### config.mk
export PLATFORM = ihp-sg13g2
export DESIGN_NAME = uart_transmitter
export DESIGN_NICKNAME = d
export VERILOG_FILES = /design/src/rtl/uart_transmitter_pkg.sv /design/src/rtl/uart_baud_tick.sv /design/src/rtl/uart_transmitter.sv
export SDC_FILE = /design/constraint.sdc
export NUM_CORES = 1
export LEC_CHECK = 0
export BUFFER_PORTS_ARGS = -buffer_cell sg13g2_buf_4
export CAP_MARGIN = 10
export CORE_UTILIZATION = 53
export DETAILED_ROUTE_END_ITERATION = 12
export GPL_ROUTABILITY_DRIVEN = 1
export PLACE_DENSITY = 0.89
export SETUP_SLACK_MARGIN = 0.2
export SYNTH_ARGS = -nofsm -noshare
export SYNTH_HDL_FRONTEND = slang
export SYNTH_SLANG_ARGS = --single-unit
### constraint.sdc
create_clock -name i_clk -period 1.3 [get_ports i_clk]
set_input_delay 0.13 -clock i_clk [delete_from_list [all_inputs] [get_ports i_clk]]
set_output_delay 0.13 -clock i_clk [all_outputs]
set_load 0.05 [all_outputs]
### src/rtl/uart_transmitter_pkg.sv
// Shared UART definitions: FSM state encodings, line levels, default baud settings.
// Latency: n/a (types, constants and a parity helper only).
// Backpressure: n/a; imported by both the transmitter and the receiver.
package uart_transmitter_pkg;

   typedef enum logic [2:0] {
      ST_IDLE   = 3'd0,
      ST_START  = 3'd1,
      ST_DATA   = 3'd2,
      ST_PARITY = 3'd3,
      ST_STOP   = 3'd4
   } uart_state_t;

   localparam logic START_BIT  = 1'b0;
   localparam logic STOP_BIT   = 1'b1;
   localparam logic IDLE_LEVEL = 1'b1;

   localparam int DEFAULT_BIT_DEPTH  = 11;
   localparam int DEFAULT_ADDER      = 170;
   localparam int DEFAULT_OVERSAMPLE = 16;
   localparam int DEFAULT_STOP_BITS  = 1;

   // Even parity: the bit that makes the total count of ones even.
   function automatic logic even_parity(input logic [7:0] data);
      return ^data;
   endfunction

endpackage

### src/rtl/uart_baud_tick.sv
// Fractional baud accumulator; o_tick is the combinational carry-out of acc + ADDER.
// Latency: tick asserted in the cycle whose edge wraps the accumulator.
// Backpressure: none; i_clear zeroes the phase, i_enable gates advancement.
module uart_baud_tick
   import uart_transmitter_pkg::*;
#(
   parameter int BIT_DEPTH = DEFAULT_BIT_DEPTH,
   parameter int ADDER     = DEFAULT_ADDER
) (
   input  logic i_clk,
   input  logic i_reset,
   input  logic i_clear,
   input  logic i_enable,
   output logic o_tick
);

   // One extra bit so ADDER == 2^BIT_DEPTH is representable (tick every cycle).
   localparam logic [BIT_DEPTH:0] ADD_VALUE = (BIT_DEPTH + 1)'(ADDER);

   logic [BIT_DEPTH-1:0] acc;
   logic [BIT_DEPTH:0]   sum;

   assign sum    = {1'b0, acc} + ADD_VALUE;
   assign o_tick = i_enable & ~i_clear & sum[BIT_DEPTH];

   // Phase accumulator: clear wins, otherwise advance only while enabled.
   always_ff @(posedge i_clk or negedge i_reset) begin
      if (!i_reset) begin
         acc <= '0;
      end else if (i_clear) begin
         acc <= '0;
      end else if (i_enable) begin
         acc <= sum[BIT_DEPTH-1:0];
      end
   end

endmodule

### src/rtl/uart_transmitter.sv
// UART transmit: start, 8 data bits LSB first, optional even parity (UART_TX_PARITY_EN), stop bit(s).
// Latency: o_tx falls one clock after accept; each bit lasts OVERSAMPLE baud ticks.
// Backpressure: o_ready high only in IDLE; i_data_valid ignored while busy.
module uart_transmitter
   import uart_transmitter_pkg::*;
#(
   parameter int BIT_DEPTH  = DEFAULT_BIT_DEPTH,
   parameter int ADDER      = DEFAULT_ADDER,
   parameter int OVERSAMPLE = DEFAULT_OVERSAMPLE,
   parameter int STOP_BITS  = DEFAULT_STOP_BITS
) (
   input  logic       i_clk,
   input  logic       i_reset,
   input  logic [7:0] i_8_data,
   input  logic       i_data_valid,
   output logic       o_ready,
   output logic       o_tx,
   output logic       o_done
);

   localparam int              CNT_W     = (OVERSAMPLE > 1) ? $clog2(OVERSAMPLE) : 1;
   localparam logic [CNT_W-1:0] TICK_LAST = CNT_W'(OVERSAMPLE - 1);
   localparam logic [2:0]       STOP_LAST = 3'(STOP_BITS - 1);

   uart_state_t      state;
   logic [7:0]       shift_reg;
   logic [2:0]       bit_idx;
   logic [CNT_W-1:0] tick_cnt;
   logic             tick;
   logic             accept;
   logic             bit_end;
`ifdef UART_TX_PARITY_EN
   logic             parity_bit;
`endif

   assign accept  = o_ready & i_data_valid;
   assign bit_end = tick & (tick_cnt == TICK_LAST);

   uart_baud_tick #(
      .BIT_DEPTH (BIT_DEPTH),
      .ADDER     (ADDER)
   ) u_baud_tick (
      .i_clk    (i_clk),
      .i_reset  (i_reset),
      .i_clear  (accept),
      .i_enable (state != ST_IDLE),
      .o_tick   (tick)
   );

   // Ticks within the current bit; restarted on accept so every bit is OVERSAMPLE ticks.
   always_ff @(posedge i_clk or negedge i_reset) begin
      if (!i_reset) begin
         tick_cnt <= '0;
      end else if (accept) begin
         tick_cnt <= '0;
      end else if (tick) begin
         tick_cnt <= bit_end ? '0 : tick_cnt + 1'b1;
      end
   end

   // Frame sequencer; o_tx reflects the state held before each edge, hence the one-clock lag.
   always_ff @(posedge i_clk or negedge i_reset) begin
      if (!i_reset) begin
         state      <= ST_IDLE;
         o_tx       <= IDLE_LEVEL;
         o_ready    <= 1'b1;
         o_done     <= 1'b0;
         shift_reg  <= '0;
         bit_idx    <= '0;
`ifdef UART_TX_PARITY_EN
         parity_bit <= 1'b0;
`endif
      end else begin
         o_done <= 1'b0;
         case (state)
            ST_IDLE: begin
               o_tx <= IDLE_LEVEL;
               if (accept) begin
                  shift_reg  <= i_8_data;
                  bit_idx    <= '0;
                  o_ready    <= 1'b0;
                  state      <= ST_START;
`ifdef UART_TX_PARITY_EN
                  parity_bit <= even_parity(i_8_data);
`endif
               end
            end
            ST_START: begin
               o_tx <= START_BIT;
               if (bit_end) begin
                  bit_idx <= '0;
                  state   <= ST_DATA;
               end
            end
            ST_DATA: begin
               o_tx <= shift_reg[0];
               if (bit_end) begin
                  shift_reg <= {1'b0, shift_reg[7:1]};
                  if (bit_idx == 3'd7) begin
                     bit_idx <= '0;
`ifdef UART_TX_PARITY_EN
                     state   <= ST_PARITY;
`else
                     state   <= ST_STOP;
`endif
                  end else begin
                     bit_idx <= bit_idx + 1'b1;
                  end
               end
            end
`ifdef UART_TX_PARITY_EN
            ST_PARITY: begin
               o_tx <= parity_bit;
               if (bit_end) begin
                  bit_idx <= '0;
                  state   <= ST_STOP;
               end
            end
`endif
            ST_STOP: begin
               o_tx <= STOP_BIT;
               if (bit_end) begin
                  if (bit_idx == STOP_LAST) begin
                     bit_idx <= '0;
                     o_done  <= 1'b1;
                     o_ready <= 1'b1;
                     state   <= ST_IDLE;
                  end else begin
                     bit_idx <= bit_idx + 1'b1;
                  end
               end
            end
            default: begin
               o_tx    <= IDLE_LEVEL;
               o_ready <= 1'b1;
               bit_idx <= '0;
               state   <= ST_IDLE;
            end
         endcase
      end
   end

endmodule

==> metrics.md, run 1 <==
| Metric | Value |
|---|---|
| Register clock-pin slew on the reported worst setup and hold paths | `40 ps` |
| DP HPWL | `3.534 mm` |
| Max-fanout violation count | `0` |
| Critical-path cell list | `and4_2 > nand4_1 > a221oi_1 > buf_2 > buf_2 > a21oi_2 > a21oi_1` |
| Pre-CTS setup slack | `64.09 ps` |
| Cell Pwr Density | `820.8 nW/um^2` |
| Synth top area cells | `dfrbpq_1 51%, nor2_1 7.3%, a221oi_1 6.8%, nand2_1 3.4%, a21oi_1 3.3%` |
| Setup CP Type | `reg -> reg` |
| Initial antenna violation count | `0` |
| Routed WL | `5.198 mm` |
| Slowest Stage Delay on Critical Path | `200 ps` |
| Yosys warnings | `1` |
| Syn Std Cell Area | `2999 um^2` |
| Core area | `5378 um^2` |
| Peak VDD IR | `7.845 mV` |
| I/O pin cnt | `14` |
| Drt drc | `0` |
| ANT cells | `0` |
| Routed WL per cell | `21.39 um` |
| Commonest cells after routing, fill and taps aside | `32 x buf_1, 30 x nor2_1, 24 x dfrbpq_1, 22 x buf_4, 18 x inv_1` |
| Worst-path maximum fanout | `7` |
| Register share of total power | `59.4%` |
| Routed via count | `1528` |
| Max reg flops | `10` |
| Fin. max-slew vios | `0` |
| DRT Pass-1 Iters | `4` |
| Internal | `2.322 mW` |
| Syn Inst Count | `187` |
| Setup crit start kind | `flip-flop` |
| Leak | `131.5 nW` |
| CP required | `1380 ps` |
| Die W | `110.2 um` |
| Final Hold Viols | `0` |
| Final net count | `249` |
| Hold-fix buffers, CTS | `0` |
| TritonCTS Buffers | `9` |
| Hold Path Class | `in -> reg` |
| Crit path DAT | `1290 ps` |
| RSZ-0062 raised after global routing | `true` |
| Final Wtd Congestion | `0.4705` |
| Gr usage total | `6.533%` |
| Sw Ratio | `23.03%` |
| Clk sinks | `31` |
| MaxCap Viol Count | `0` |
| Final hold slack | `72.57 ps` |
| Rows | `19` |
| Share of cells above drive strength 1 | `20.16%` |
| Final period util | `93.09%` |
| First-pass GRT wire length | `8.676 mm` |
| Worst Setup End Kind | `flip-flop` |
| Port bufs | `13` |
| Antenna Nets Post-Route | `0` |
| Top delay family on crit path | `simple AND/OR/NAND/NOR gates` |
| Initial Util | `55.77%` |
| N_taps | `0` |
| Final setup fails | `0` |
| Pwr Total | `3.017 mW` |
| Count of cell types in the netlist | `28` |
| Status | `finished clean` |
| Comb power frac | `22.8%` |
| Clock Latency Late Sink | `220 ps` |
| H-tree levels | `3` |
| Die Area | `12150 um^2` |
| Worst slew margin | `85.80%` |
| Clk_skew | `4.918 ps` |
| DR vias/cell | `6.288` |
| Area growth, synth to finish | `22.56%` |
| CTS root buffer | `buf_4` |
| Net Switching | `0.6950 mW` |
| Tmin final | `1210 ps` |
| Setup TNS | `0 ps` |
| Most common cell after layout, fill and taps aside | `buf_1` |
| CTS tree | `done` |
| Post-synth top area cell | `dfrbpq_1` |
| Final Util | `68.35%` |
| DP Area | `3284 um^2` |
| Clk buf depth | `2` |
| Worst Path Buf+Inv | `2` |
| Placed Instances | `213` |
| Mapped Nets | `198` |
| Die Ht | `110.2 um` |
| Crit-path slowest cell | `dfrbpq_2` |
| Synth top area share | `50.64%` |
| #FFs+latches synth | `31` |
| Clock share of power | `17.9%` |
| Fmax | `0.8264 GHz` |
| Vias in the first global route | `1489` |
| DR iter-0 viols | `153` |
| Sequential-to-total area share from yosys stat | `50.64%` |
| Largest net degree at the start of global routing | `9` |
| Mean Syn Cell Area | `16.04 um^2` |
| Final setup margin | `89.88 ps` |
| Tightest Pin Transition | `356.2 ps` |
| Grt ovf | `0` |
| Non-Filler Instances | `243` |
| Cell mode on critical path | `buf_2` |
| Final non-filler cell area | `3676 um^2` |
cell families (layout without fill, tap and decap cells):
kind of cell | count (synthesis) | after routing | synth area share (%)
AOI/OAI and AO/OA | 41 | 41 | 15.67
DFF | 31 | 31 | 50.64
buffers and inverters | 23 | 79 | 4.598
and+or+nand+nor | 81 | 81 | 23.53
xor gates and xnor gates | 9 | 9 | 4.356
muxes | 2 | 2 | 1.210
tightest hold or removal path, cell delays in order:
cell and delay (ps):
buf_4 60, nand2_1 30, o21ai_1 40
cell usage after synthesis, drive strengths merged:
master / n
a21o: 5
o21ai: 9
buf: 6
nor3: 9
or2: 3
a21oi: 11
nand4: 2
mux2: 2
inv: 17
nor2: 30
nor2b: 2
or4: 1
a221oi: 14
or3: 4
dfrbpq: 31
nand3b: 1
nor4: 3
nand2b: 3
nand2: 14
xnor2: 6
and4: 1
xor2: 3
and2: 6
a22oi: 2
nand3: 2
area by class of cell:
type,count,area (um^2)
multi-input combinational,133,1388
timing repair buffer,46,484.4
clock buffer,15,174.2
fill,246,1702
inverter,17,92.53
clock inverter,1,5.443
sequential,31,1531
metal layers:
metal / wire, um / vias up / global-route usage [%]
Metal1: - / 783 / -
Metal4: 262 / 2 / 0.1979
Metal3: 2287 / 64 / 10.58
Metal2: 2645 / 679 / 16.07
Metal5: 2 / - / 0
worst paths after layout:
kind / startpoint / end / slack (ps) / cells after the start
worst max-delay path: u_baud_tick.acc[8]$_DFFE_PN0P_ / bit_idx[2]$_DFFE_PN0P_ / 90 / 7
worst min-delay path: i_8_data[7] / shift_reg[7]$_DFFE_PN0P_ / 70 / 3
worst min register to register: shift_reg[7]$_DFFE_PN0P_ / shift_reg[7]$_DFFE_PN0P_ / 300 / 2
worst max register to register: u_baud_tick.acc[8]$_DFFE_PN0P_ / bit_idx[2]$_DFFE_PN0P_ / 90 / 7
min in group asynchronous: i_reset / u_baud_tick.acc[7]$_DFFE_PN0P_ / 110 / 1
max in group asynchronous: i_reset / tick_cnt[0]$_DFFE_PN0P_ / 900 / 2
timing repair:
action	4_1_cts	5_1_grt
endpoints found under the setup margin	18	21
resized for setup	15	9
pin swaps	6	12
setup buffers	9	5
power groups by stage:
stage	clock (mW)	combinational, mW	sequential (mW)
2_1_floorplan	0	0.468	1.77
3_3_place_gp	0	0.541	1.79
3_5_place_dp	0	0.555	1.80
4_1_cts	0.554	0.628	1.79
5_1_grt	0.612	0.775	1.81
6_report	0.540	0.687	1.79
Note: power is estimated with default switching activity, not from simulation.
==> run 2, diff against run 1 <==
clock period = 1.1 ns   (was 1.3 ns; I/O delays follow)
==> metrics.md, run 2 (same netlist as run 1, synthesis figures left out) <==
| Metric | Value |
|---|---|
| Crit-path slowest cell | `dfrbpq_2 (unchanged)` |
| Min-delay src | `i_8_data[7] (unchanged)` |
| RR Startpoint | `tick_cnt[0]$_DFFE_PN0P_ (was u_baud_tick.acc[8]$_DFFE_PN0P_)` |
| Antenna Nets Post-Route | `0 (unchanged)` |
| Core area | `5378 um^2 (unchanged)` |
| Final hold slack | `55.67 ps (was 72.57 ps)` |
| Fin. max-slew vios | `0 (unchanged)` |
| DP Area | `3435 um^2 (was 3284 um^2)` |
| Largest net degree at the start of global routing | `9 (unchanged)` |
| Final non-filler cell area | `3803 um^2 (was 3676 um^2)` |
| Gr usage total | `6.948% (was 6.533%)` |
| Initial Util | `55.77% (unchanged)` |
| Failing checks | `setup timing` |
| Cell Pwr Density | `961.1 nW/um^2 (was 820.8 nW/um^2)` |
| Routed via count | `1587 (was 1528)` |
| Max reg flops | `10 (unchanged)` |
| DRT Pass-1 Iters | `4 (unchanged)` |
| Setup crit start | `tick_cnt[0]$_DFFE_PN0P_ (was u_baud_tick.acc[8]$_DFFE_PN0P_)` |
| Grt ovf | `0 (unchanged)` |
| Final setup fails | `16 (was 0)` |
| Max layer used | `Metal4 (was Metal5)` |
| Clk buf depth | `2 (unchanged)` |
| Port bufs | `13 (unchanged)` |
| CTS root buffer | `buf_4 (unchanged)` |
| Worst Setup End Kind | `flip-flop (unchanged)` |
| Peak VDD IR | `10.54 mV (was 7.845 mV)` |
| Clk_skew | `7.539 ps (was 4.918 ps)` |
| Commonest cells after routing, fill and taps aside | `41 x buf_1, 29 x nor2_1, 24 x buf_4, 21 x dfrbpq_1, 18 x inv_1 (was 32 x buf_1, 30 x nor2_1, 24 x dfrbpq_1, 22 x buf_4, 18 x inv_1)` |
| Status | `finished, violations left (was finished clean)` |
| Die W | `110.2 um (unchanged)` |
| Slowest Stage Delay on Critical Path | `190 ps (was 200 ps)` |
| CP required | `1210 ps (was 1380 ps)` |
| Tightest Pin Transition | `242.5 ps (was 356.2 ps)` |
| Critical-path cell list | `and4_2 > nand4_1 > a221oi_1 > buf_2 > nand4_1 > a21o_1 (was and4_2 > nand4_1 > a221oi_1 > buf_2 > buf_2 > a21oi_2 > a21oi_1)` |
| Routed WL | `5.918 mm (was 5.198 mm)` |
| MaxCap Viol Count | `0 (unchanged)` |
| Routed WL per cell | `23.12 um (was 21.39 um)` |
| Non-Filler Instances | `256 (was 243)` |
| Placed Instances | `232 (was 213)` |
| Share of cells above drive strength 1 | `22.66% (was 20.16%)` |
| Tmin final | `1246 ps (was 1210 ps)` |
| Metal4 wire length | `397 um (was 262 um)` |
| TritonCTS Buffers | `9 (unchanged)` |
| Sequential cell area | `1537 um^2 (was 1531 um^2)` |
| Die Area | `12150 um^2 (unchanged)` |
| Top delay family on crit path | `simple AND/OR/NAND/NOR gates (unchanged)` |
| Vias in the first global route | `1552 (was 1489)` |
| Setup crit start kind | `flip-flop (unchanged)` |
| I/O pin cnt | `14 (unchanged)` |
| Fmax | `0.8023 GHz (was 0.8264 GHz)` |
| Worst Path Buf+Inv | `1 (was 2)` |
| Hold Path Class | `in -> reg (unchanged)` |
| Crit path DAT | `1360 ps (was 1290 ps)` |
| Multi-input gate area | `1397 um^2 (was 1388 um^2)` |
| H-tree levels | `3 (unchanged)` |
| CTS tree | `done (unchanged)` |
| Final period util | `113.3% (was 93.09%)` |
| DR vias/cell | `6.199 (was 6.288)` |
| Setup CP Type | `reg -> reg (unchanged)` |
| Metal3 WL | `2.358 mm (was 2.287 mm)` |
| Initial antenna violation count | `0 (unchanged)` |
| RSZ-0062 raised after global routing | `true (unchanged)` |
| Worst slew margin | `90.33% (was 85.80%)` |
| Most common cell after layout, fill and taps aside | `buf_1 (unchanged)` |
| Clk sinks | `31 (unchanged)` |
| DR iter-0 viols | `136 (was 153)` |
| Max-fanout violation count | `0 (unchanged)` |
| Metal2 WL | `3.162 mm (was 2.645 mm)` |
| Clock Latency Late Sink | `220 ps (about the same)` |
| First-pass GRT wire length | `9.295 mm (was 8.676 mm)` |
| Pre-CTS setup slack | `-148.0 ps (was 64.09 ps)` |
| ANT cells | `0 (unchanged)` |
| Fillers | `241 (was 246)` |
| Rows | `19 (unchanged)` |
| Final net count | `262 (was 249)` |
| Leak | `124.7 nW (was 131.5 nW)` |
| N_taps | `0 (unchanged)` |
| Final Wtd Congestion | `0.4689 (was 0.4705)` |
| Area growth, synth to finish | `26.80% (was 22.56%)` |
| Worst-path maximum fanout | `5 (was 7)` |
| Final setup margin | `-146.4 ps (was 89.88 ps)` |
| DP HPWL | `4.142 mm (was 3.534 mm)` |
| Final Util | `70.72% (was 68.35%)` |
| Cell mode on critical path | `nand4_1 (was buf_2)` |
| Die Ht | `110.2 um (unchanged)` |
| Register clock-pin slew on the reported worst setup and hold paths | `40 ps (about the same)` |
| Final Hold Viols | `0 (unchanged)` |
| Drt drc | `0 (unchanged)` |
run 2: changes by cell type in the layout (fill, tap and decap cells not counted), sizes merged:
| cell | before | now |
|---|---|---|
| buf | 61 | 74 |
run 2: worst min-delay path, cell delays in order:
cell,delay (ps)
buf_4,60
nand2_1,30
o21ai_1,40
run 2: path summary, 6_finish.rpt:
path,depth (start not counted),end,slack [ps]
max reg2reg,6,state[1]$_DFFE_PN0P_,-150
min in group asynchronous,1,u_baud_tick.acc[10]$_DFFE_PN0P_,80
max in group asynchronous,2,bit_idx[1]$_DFFE_PN0P_,740
min,3,shift_reg[7]$_DFFE_PN0P_,60
max,6,state[1]$_DFFE_PN0P_,-150
min reg2reg,2,shift_reg[1]$_DFFE_PN0P_,310
run 2: what timing repair did:
item | in CTS | in global routing
setup buffers | 3 | 5
setup endpoints to repair | 29 | 30
gates resized for setup | 11 | 19
hold endpoints to repair | 0 | 0
hold buffers | 0 | 0
pin swaps | 7 | 9
run 2: report_power, final:
| group | switching (mW) | total, mW | internal, mW |
|---|---|---|---|
| registers | 0.114 | 2.09 | 1.98 |
| logic | 0.484 | 0.924 | 0.440 |
| clock network | 0.280 | 0.642 | 0.362 |
| total | 0.877 | 3.66 | 2.78 |
run 2: final cells by class:
| type | instances | area share, % |
|---|---|---|
| sequential | 31 | 40.41 |
| multi-input combinational | 133 | 36.74 |
| timing repair buffer | 59 | 15.70 |
| clock buffer | 15 | 4.580 |
| inverter | 17 | 2.433 |
| clock inverter | 1 | 0.1431 |
run 2: through the flow:
stage / setup TNS (ps) / total power, mW
2_1_floorplan: -917.5 / 2.658
3_3_place_gp: -370.7 / 2.855
3_5_place_dp: -1127 / 2.913
4_1_cts: -1077 / 3.579
5_1_grt: -2466 / 3.850
6_report: -1601 / 3.655
run 2: layer usage:
layer / up-vias / GRT usage (%)
Metal5: - / 0
Metal4: 0 / 0.4751
Metal3: 61 / 9.340
Metal2: 718 / 19.40
Metal1: 808 / -
==> run 3, diff against run 2 <==
ABC_AREA = 1   (was unset)
CORE_UTILIZATION = 52   (was 53)
PLACE_DENSITY = 0.88   (was 0.89)
==> metrics.md, run 3 <==
| Metric | Value |
|---|---|
| Die Ht | `108.4 um (was 110.2 um)` |
| Final period util | `129.9% (was 113.3%)` |
| Worst-path maximum fanout | `8 (was 5)` |
| Fin. max-slew vios | `0 (unchanged)` |
| Synth top area share | `54.24% (was 50.64%)` |
| Die Area | `11750 um^2 (was 12150 um^2)` |
| Vias in the first global route | `1553 (was 1552)` |
| MaxCap Viol Count | `0 (unchanged)` |
| Initial antenna violation count | `0 (unchanged)` |
| Final net count | `293 (was 262)` |
| Crit path DAT | `1510 ps (was 1360 ps)` |
| ANT cells | `0 (unchanged)` |
| Routed via count | `1735 (was 1587)` |
| Hold Path Class | `in -> reg (unchanged)` |
| DP Area | `3293 um^2 (was 3435 um^2)` |
| Routed WL per cell | `22.37 um (was 23.12 um)` |
| Routed WL | `6.419 mm (was 5.918 mm)` |
| Post-synth top area cell | `dfrbpq_1 (unchanged)` |
| Tightest Pin Transition | `263.8 ps (was 242.5 ps)` |
| CTS root buffer | `buf_4 (unchanged)` |
| Failing checks | `setup timing (unchanged)` |
| Final Wtd Congestion | `0.4433 (was 0.4689)` |
| Worst Setup End Kind | `flip-flop (unchanged)` |
| Setup crit start kind | `flip-flop (unchanged)` |
| Syn Inst Count | `186 (was 187)` |
| Most common flop cell mapped by yosys | `dfrbpq_1 (unchanged)` |
| Final setup fails | `24 (was 16)` |
| Sequential-to-total area share from yosys stat | `54.24% (was 50.64%)` |
| Initial Util | `53.43% (was 55.77%)` |
| Peak VDD IR | `7.272 mV (was 10.54 mV)` |
| Largest net degree at the start of global routing | `9 (unchanged)` |
| Commonest cells post-synth | `35 x nand2_1, 31 x dfrbpq_1, 27 x inv_1 (was 31 x dfrbpq_1, 30 x nor2_1, 17 x inv_1)` |
| Port bufs | `13 (unchanged)` |
| RSZ-0062 raised after global routing | `true (unchanged)` |
| TritonCTS Buffers | `9 (unchanged)` |
| Final Hold Viols | `0 (unchanged)` |
| Antenna Nets Post-Route | `0 (unchanged)` |
| Yosys warnings | `1 (unchanged)` |
| Clock Latency Late Sink | `220 ps (about the same)` |
| #FFs+latches synth | `31 (unchanged)` |
| Commonest cells after routing, fill and taps aside | `63 x buf_1, 29 x dfrbpq_1, 26 x nand2_1, 23 x buf_4 (was 41 x buf_1, 29 x nor2_1, 24 x buf_4, 21 x dfrbpq_1, 18 x inv_1)` |
| DR vias/cell | `6.045 (was 6.199)` |
| Final non-filler cell area | `3885 um^2 (was 3803 um^2)` |
| Syn Std Cell Area | `2800 um^2 (was 2999 um^2)` |
| I/O pin cnt | `14 (unchanged)` |
| Mapped Nets | `197 (was 198)` |
| Cell Pwr Density | `1191 nW/um^2 (was 961.1 nW/um^2)` |
| CP required | `1180 ps (was 1210 ps)` |
| Worst slew margin | `89.48% (was 90.33%)` |
| Clk_skew | `4.758 ps (was 7.539 ps)` |
| First-pass GRT wire length | `9.158 mm (was 9.295 mm)` |
| Most common cell in the netlist | `nand2_1 (was dfrbpq_1)` |
| Final setup margin | `-328.9 ps (was -146.4 ps)` |
| Fmax | `0.6998 GHz (was 0.8023 GHz)` |
| Rows | `19 (unchanged)` |
| N_taps | `0 (unchanged)` |
| CTS tree | `done (unchanged)` |
| Tmin final | `1429 ps (was 1246 ps)` |
| Count of cell types in the netlist | `20 (was 28)` |
| Synth top area cells | `dfrbpq_1 54%, nand2_1 9.1%, o21ai_1 7.1%, inv_1 5.2%, a21oi_1 3.9% (was dfrbpq_1 51%, nor2_1 7.3%, a221oi_1 6.8%, nand2_1 3.4%, a21oi_1 3.3%)` |
| Status | `finished, violations left (unchanged)` |
| Most common cell after layout, fill and taps aside | `buf_1 (unchanged)` |
| Setup TNS | `-6242 ps (was -1601 ps)` |
| Area growth, synth to finish | `38.76% (was 26.80%)` |
| Max reg flops | `10 (unchanged)` |
| Drt drc | `0 (unchanged)` |
| Register clock-pin slew on the reported worst setup and hold paths | `40 ps (about the same)` |
| DRT Pass-1 Iters | `4 (unchanged)` |
| Share of cells above drive strength 1 | `28.92% (was 22.66%)` |
| DR iter-0 viols | `150 (was 136)` |
| Final hold slack | `80.02 ps (was 55.67 ps)` |
| Leak | `121.4 nW (was 124.7 nW)` |
| Core area | `5240 um^2 (was 5378 um^2)` |
| H-tree levels | `3 (unchanged)` |
| Die W | `108.4 um (was 110.2 um)` |
| Grt ovf | `0 (unchanged)` |
| Setup CP Type | `reg -> reg (unchanged)` |
| Max-fanout violation count | `0 (unchanged)` |
| Clk buf depth | `2 (unchanged)` |
| Clk sinks | `31 (unchanged)` |
| Gr usage total | `7.017% (was 6.948%)` |
| DP HPWL | `3.456 mm (was 4.142 mm)` |
| Mean Syn Cell Area | `15.05 um^2 (was 16.04 um^2)` |
-- run 3: final timing paths --
path | start | to | slack [ps] | cells past startpoint
worst max-delay path | u_baud_tick.acc[3]$_DFFE_PN0P_ | shift_reg[1]$_DFFE_PN0P_ | -330 | 13
worst min-delay path | i_8_data[7] | shift_reg[7]$_DFFE_PN0P_ | 80 | 3
worst max register to register | u_baud_tick.acc[3]$_DFFE_PN0P_ | shift_reg[1]$_DFFE_PN0P_ | -330 | 13
worst min register to register | shift_reg[0]$_DFFE_PN0P_ | o_tx$_DFF_PN1_ | 290 | 1
max in group asynchronous | i_reset | u_baud_tick.acc[3]$_DFFE_PN0P_ | 670 | 2
min in group asynchronous | i_reset | shift_reg[4]$_DFFE_PN0P_ | 100 | 1
-- run 3: cell families after synthesis --
family	after synthesis	share of synthesized area, %
flops	31	54.24
xor+xnor	1	0.5185
compound gates	36	12.05
simple gates	86	26.05
buf+inv	32	7.129
-- run 3: stage by stage --
step	cells	utilization (%)	power (mW)	setup slack (ps)
final	287	74.13	4.627	-328.9
after global routing	287	74.13	4.869	-412.7
after CTS	276	70.19	4.242	-173.8
after detailed placement	241	62.85	3.411	-176.8
after global placement	241	62.85	3.349	-133.7
after floorplan	186	-	2.978	-211.6
-- run 3: final cells by class --
cell class / count / area [um^2]
inverters: 28 / 168.7
multi-input cells: 123 / 1190
clock inverters: 1 / 5.443
flip-flops and latches: 31 / 1522
clock buffers: 15 / 174.2
repair buffers: 89 / 823.7
fillers: 188 / 1355
-- run 3: layer usage --
metal   wire length [um]  GRT usage [%]  part of all wire, %
Metal2              3613          20.85                   56
Metal3              2278          8.898                   35
Metal4               527              0                  8.2
Metal5                 0              0                    0
-- run 3: critical path, cell delays in order, from the launching register on --
cell and delay [ps]:
dfrbpq_1 210, inv_2 50, nand2_2 50, nand2_2 60
nand2_2 50, nand2_2 60, nand2_2 40, nand3_1 120
nor3_2 150, inv_2 50, o21ai_1 170, buf_4 180
nand2_2 60, o21ai_1 50
-- run 3: what timing repair did --
item | in CTS | in global routing
hold endpoints to repair | 0 | 0
endpoints found under the setup margin | 30 | 30
setup buffers | 19 | 11
hold buffers | 0 | 0
cloned | 0 | 0
resized for setup | 21 | 29
pin swaps | 8 | 13
-- run 3: where the power goes --
part           switching (mW)  total (mW)  internal [mW]
clock network           0.296       0.659          0.363
logic                    1.02        1.78          0.765
registers               0.120        2.18           2.06
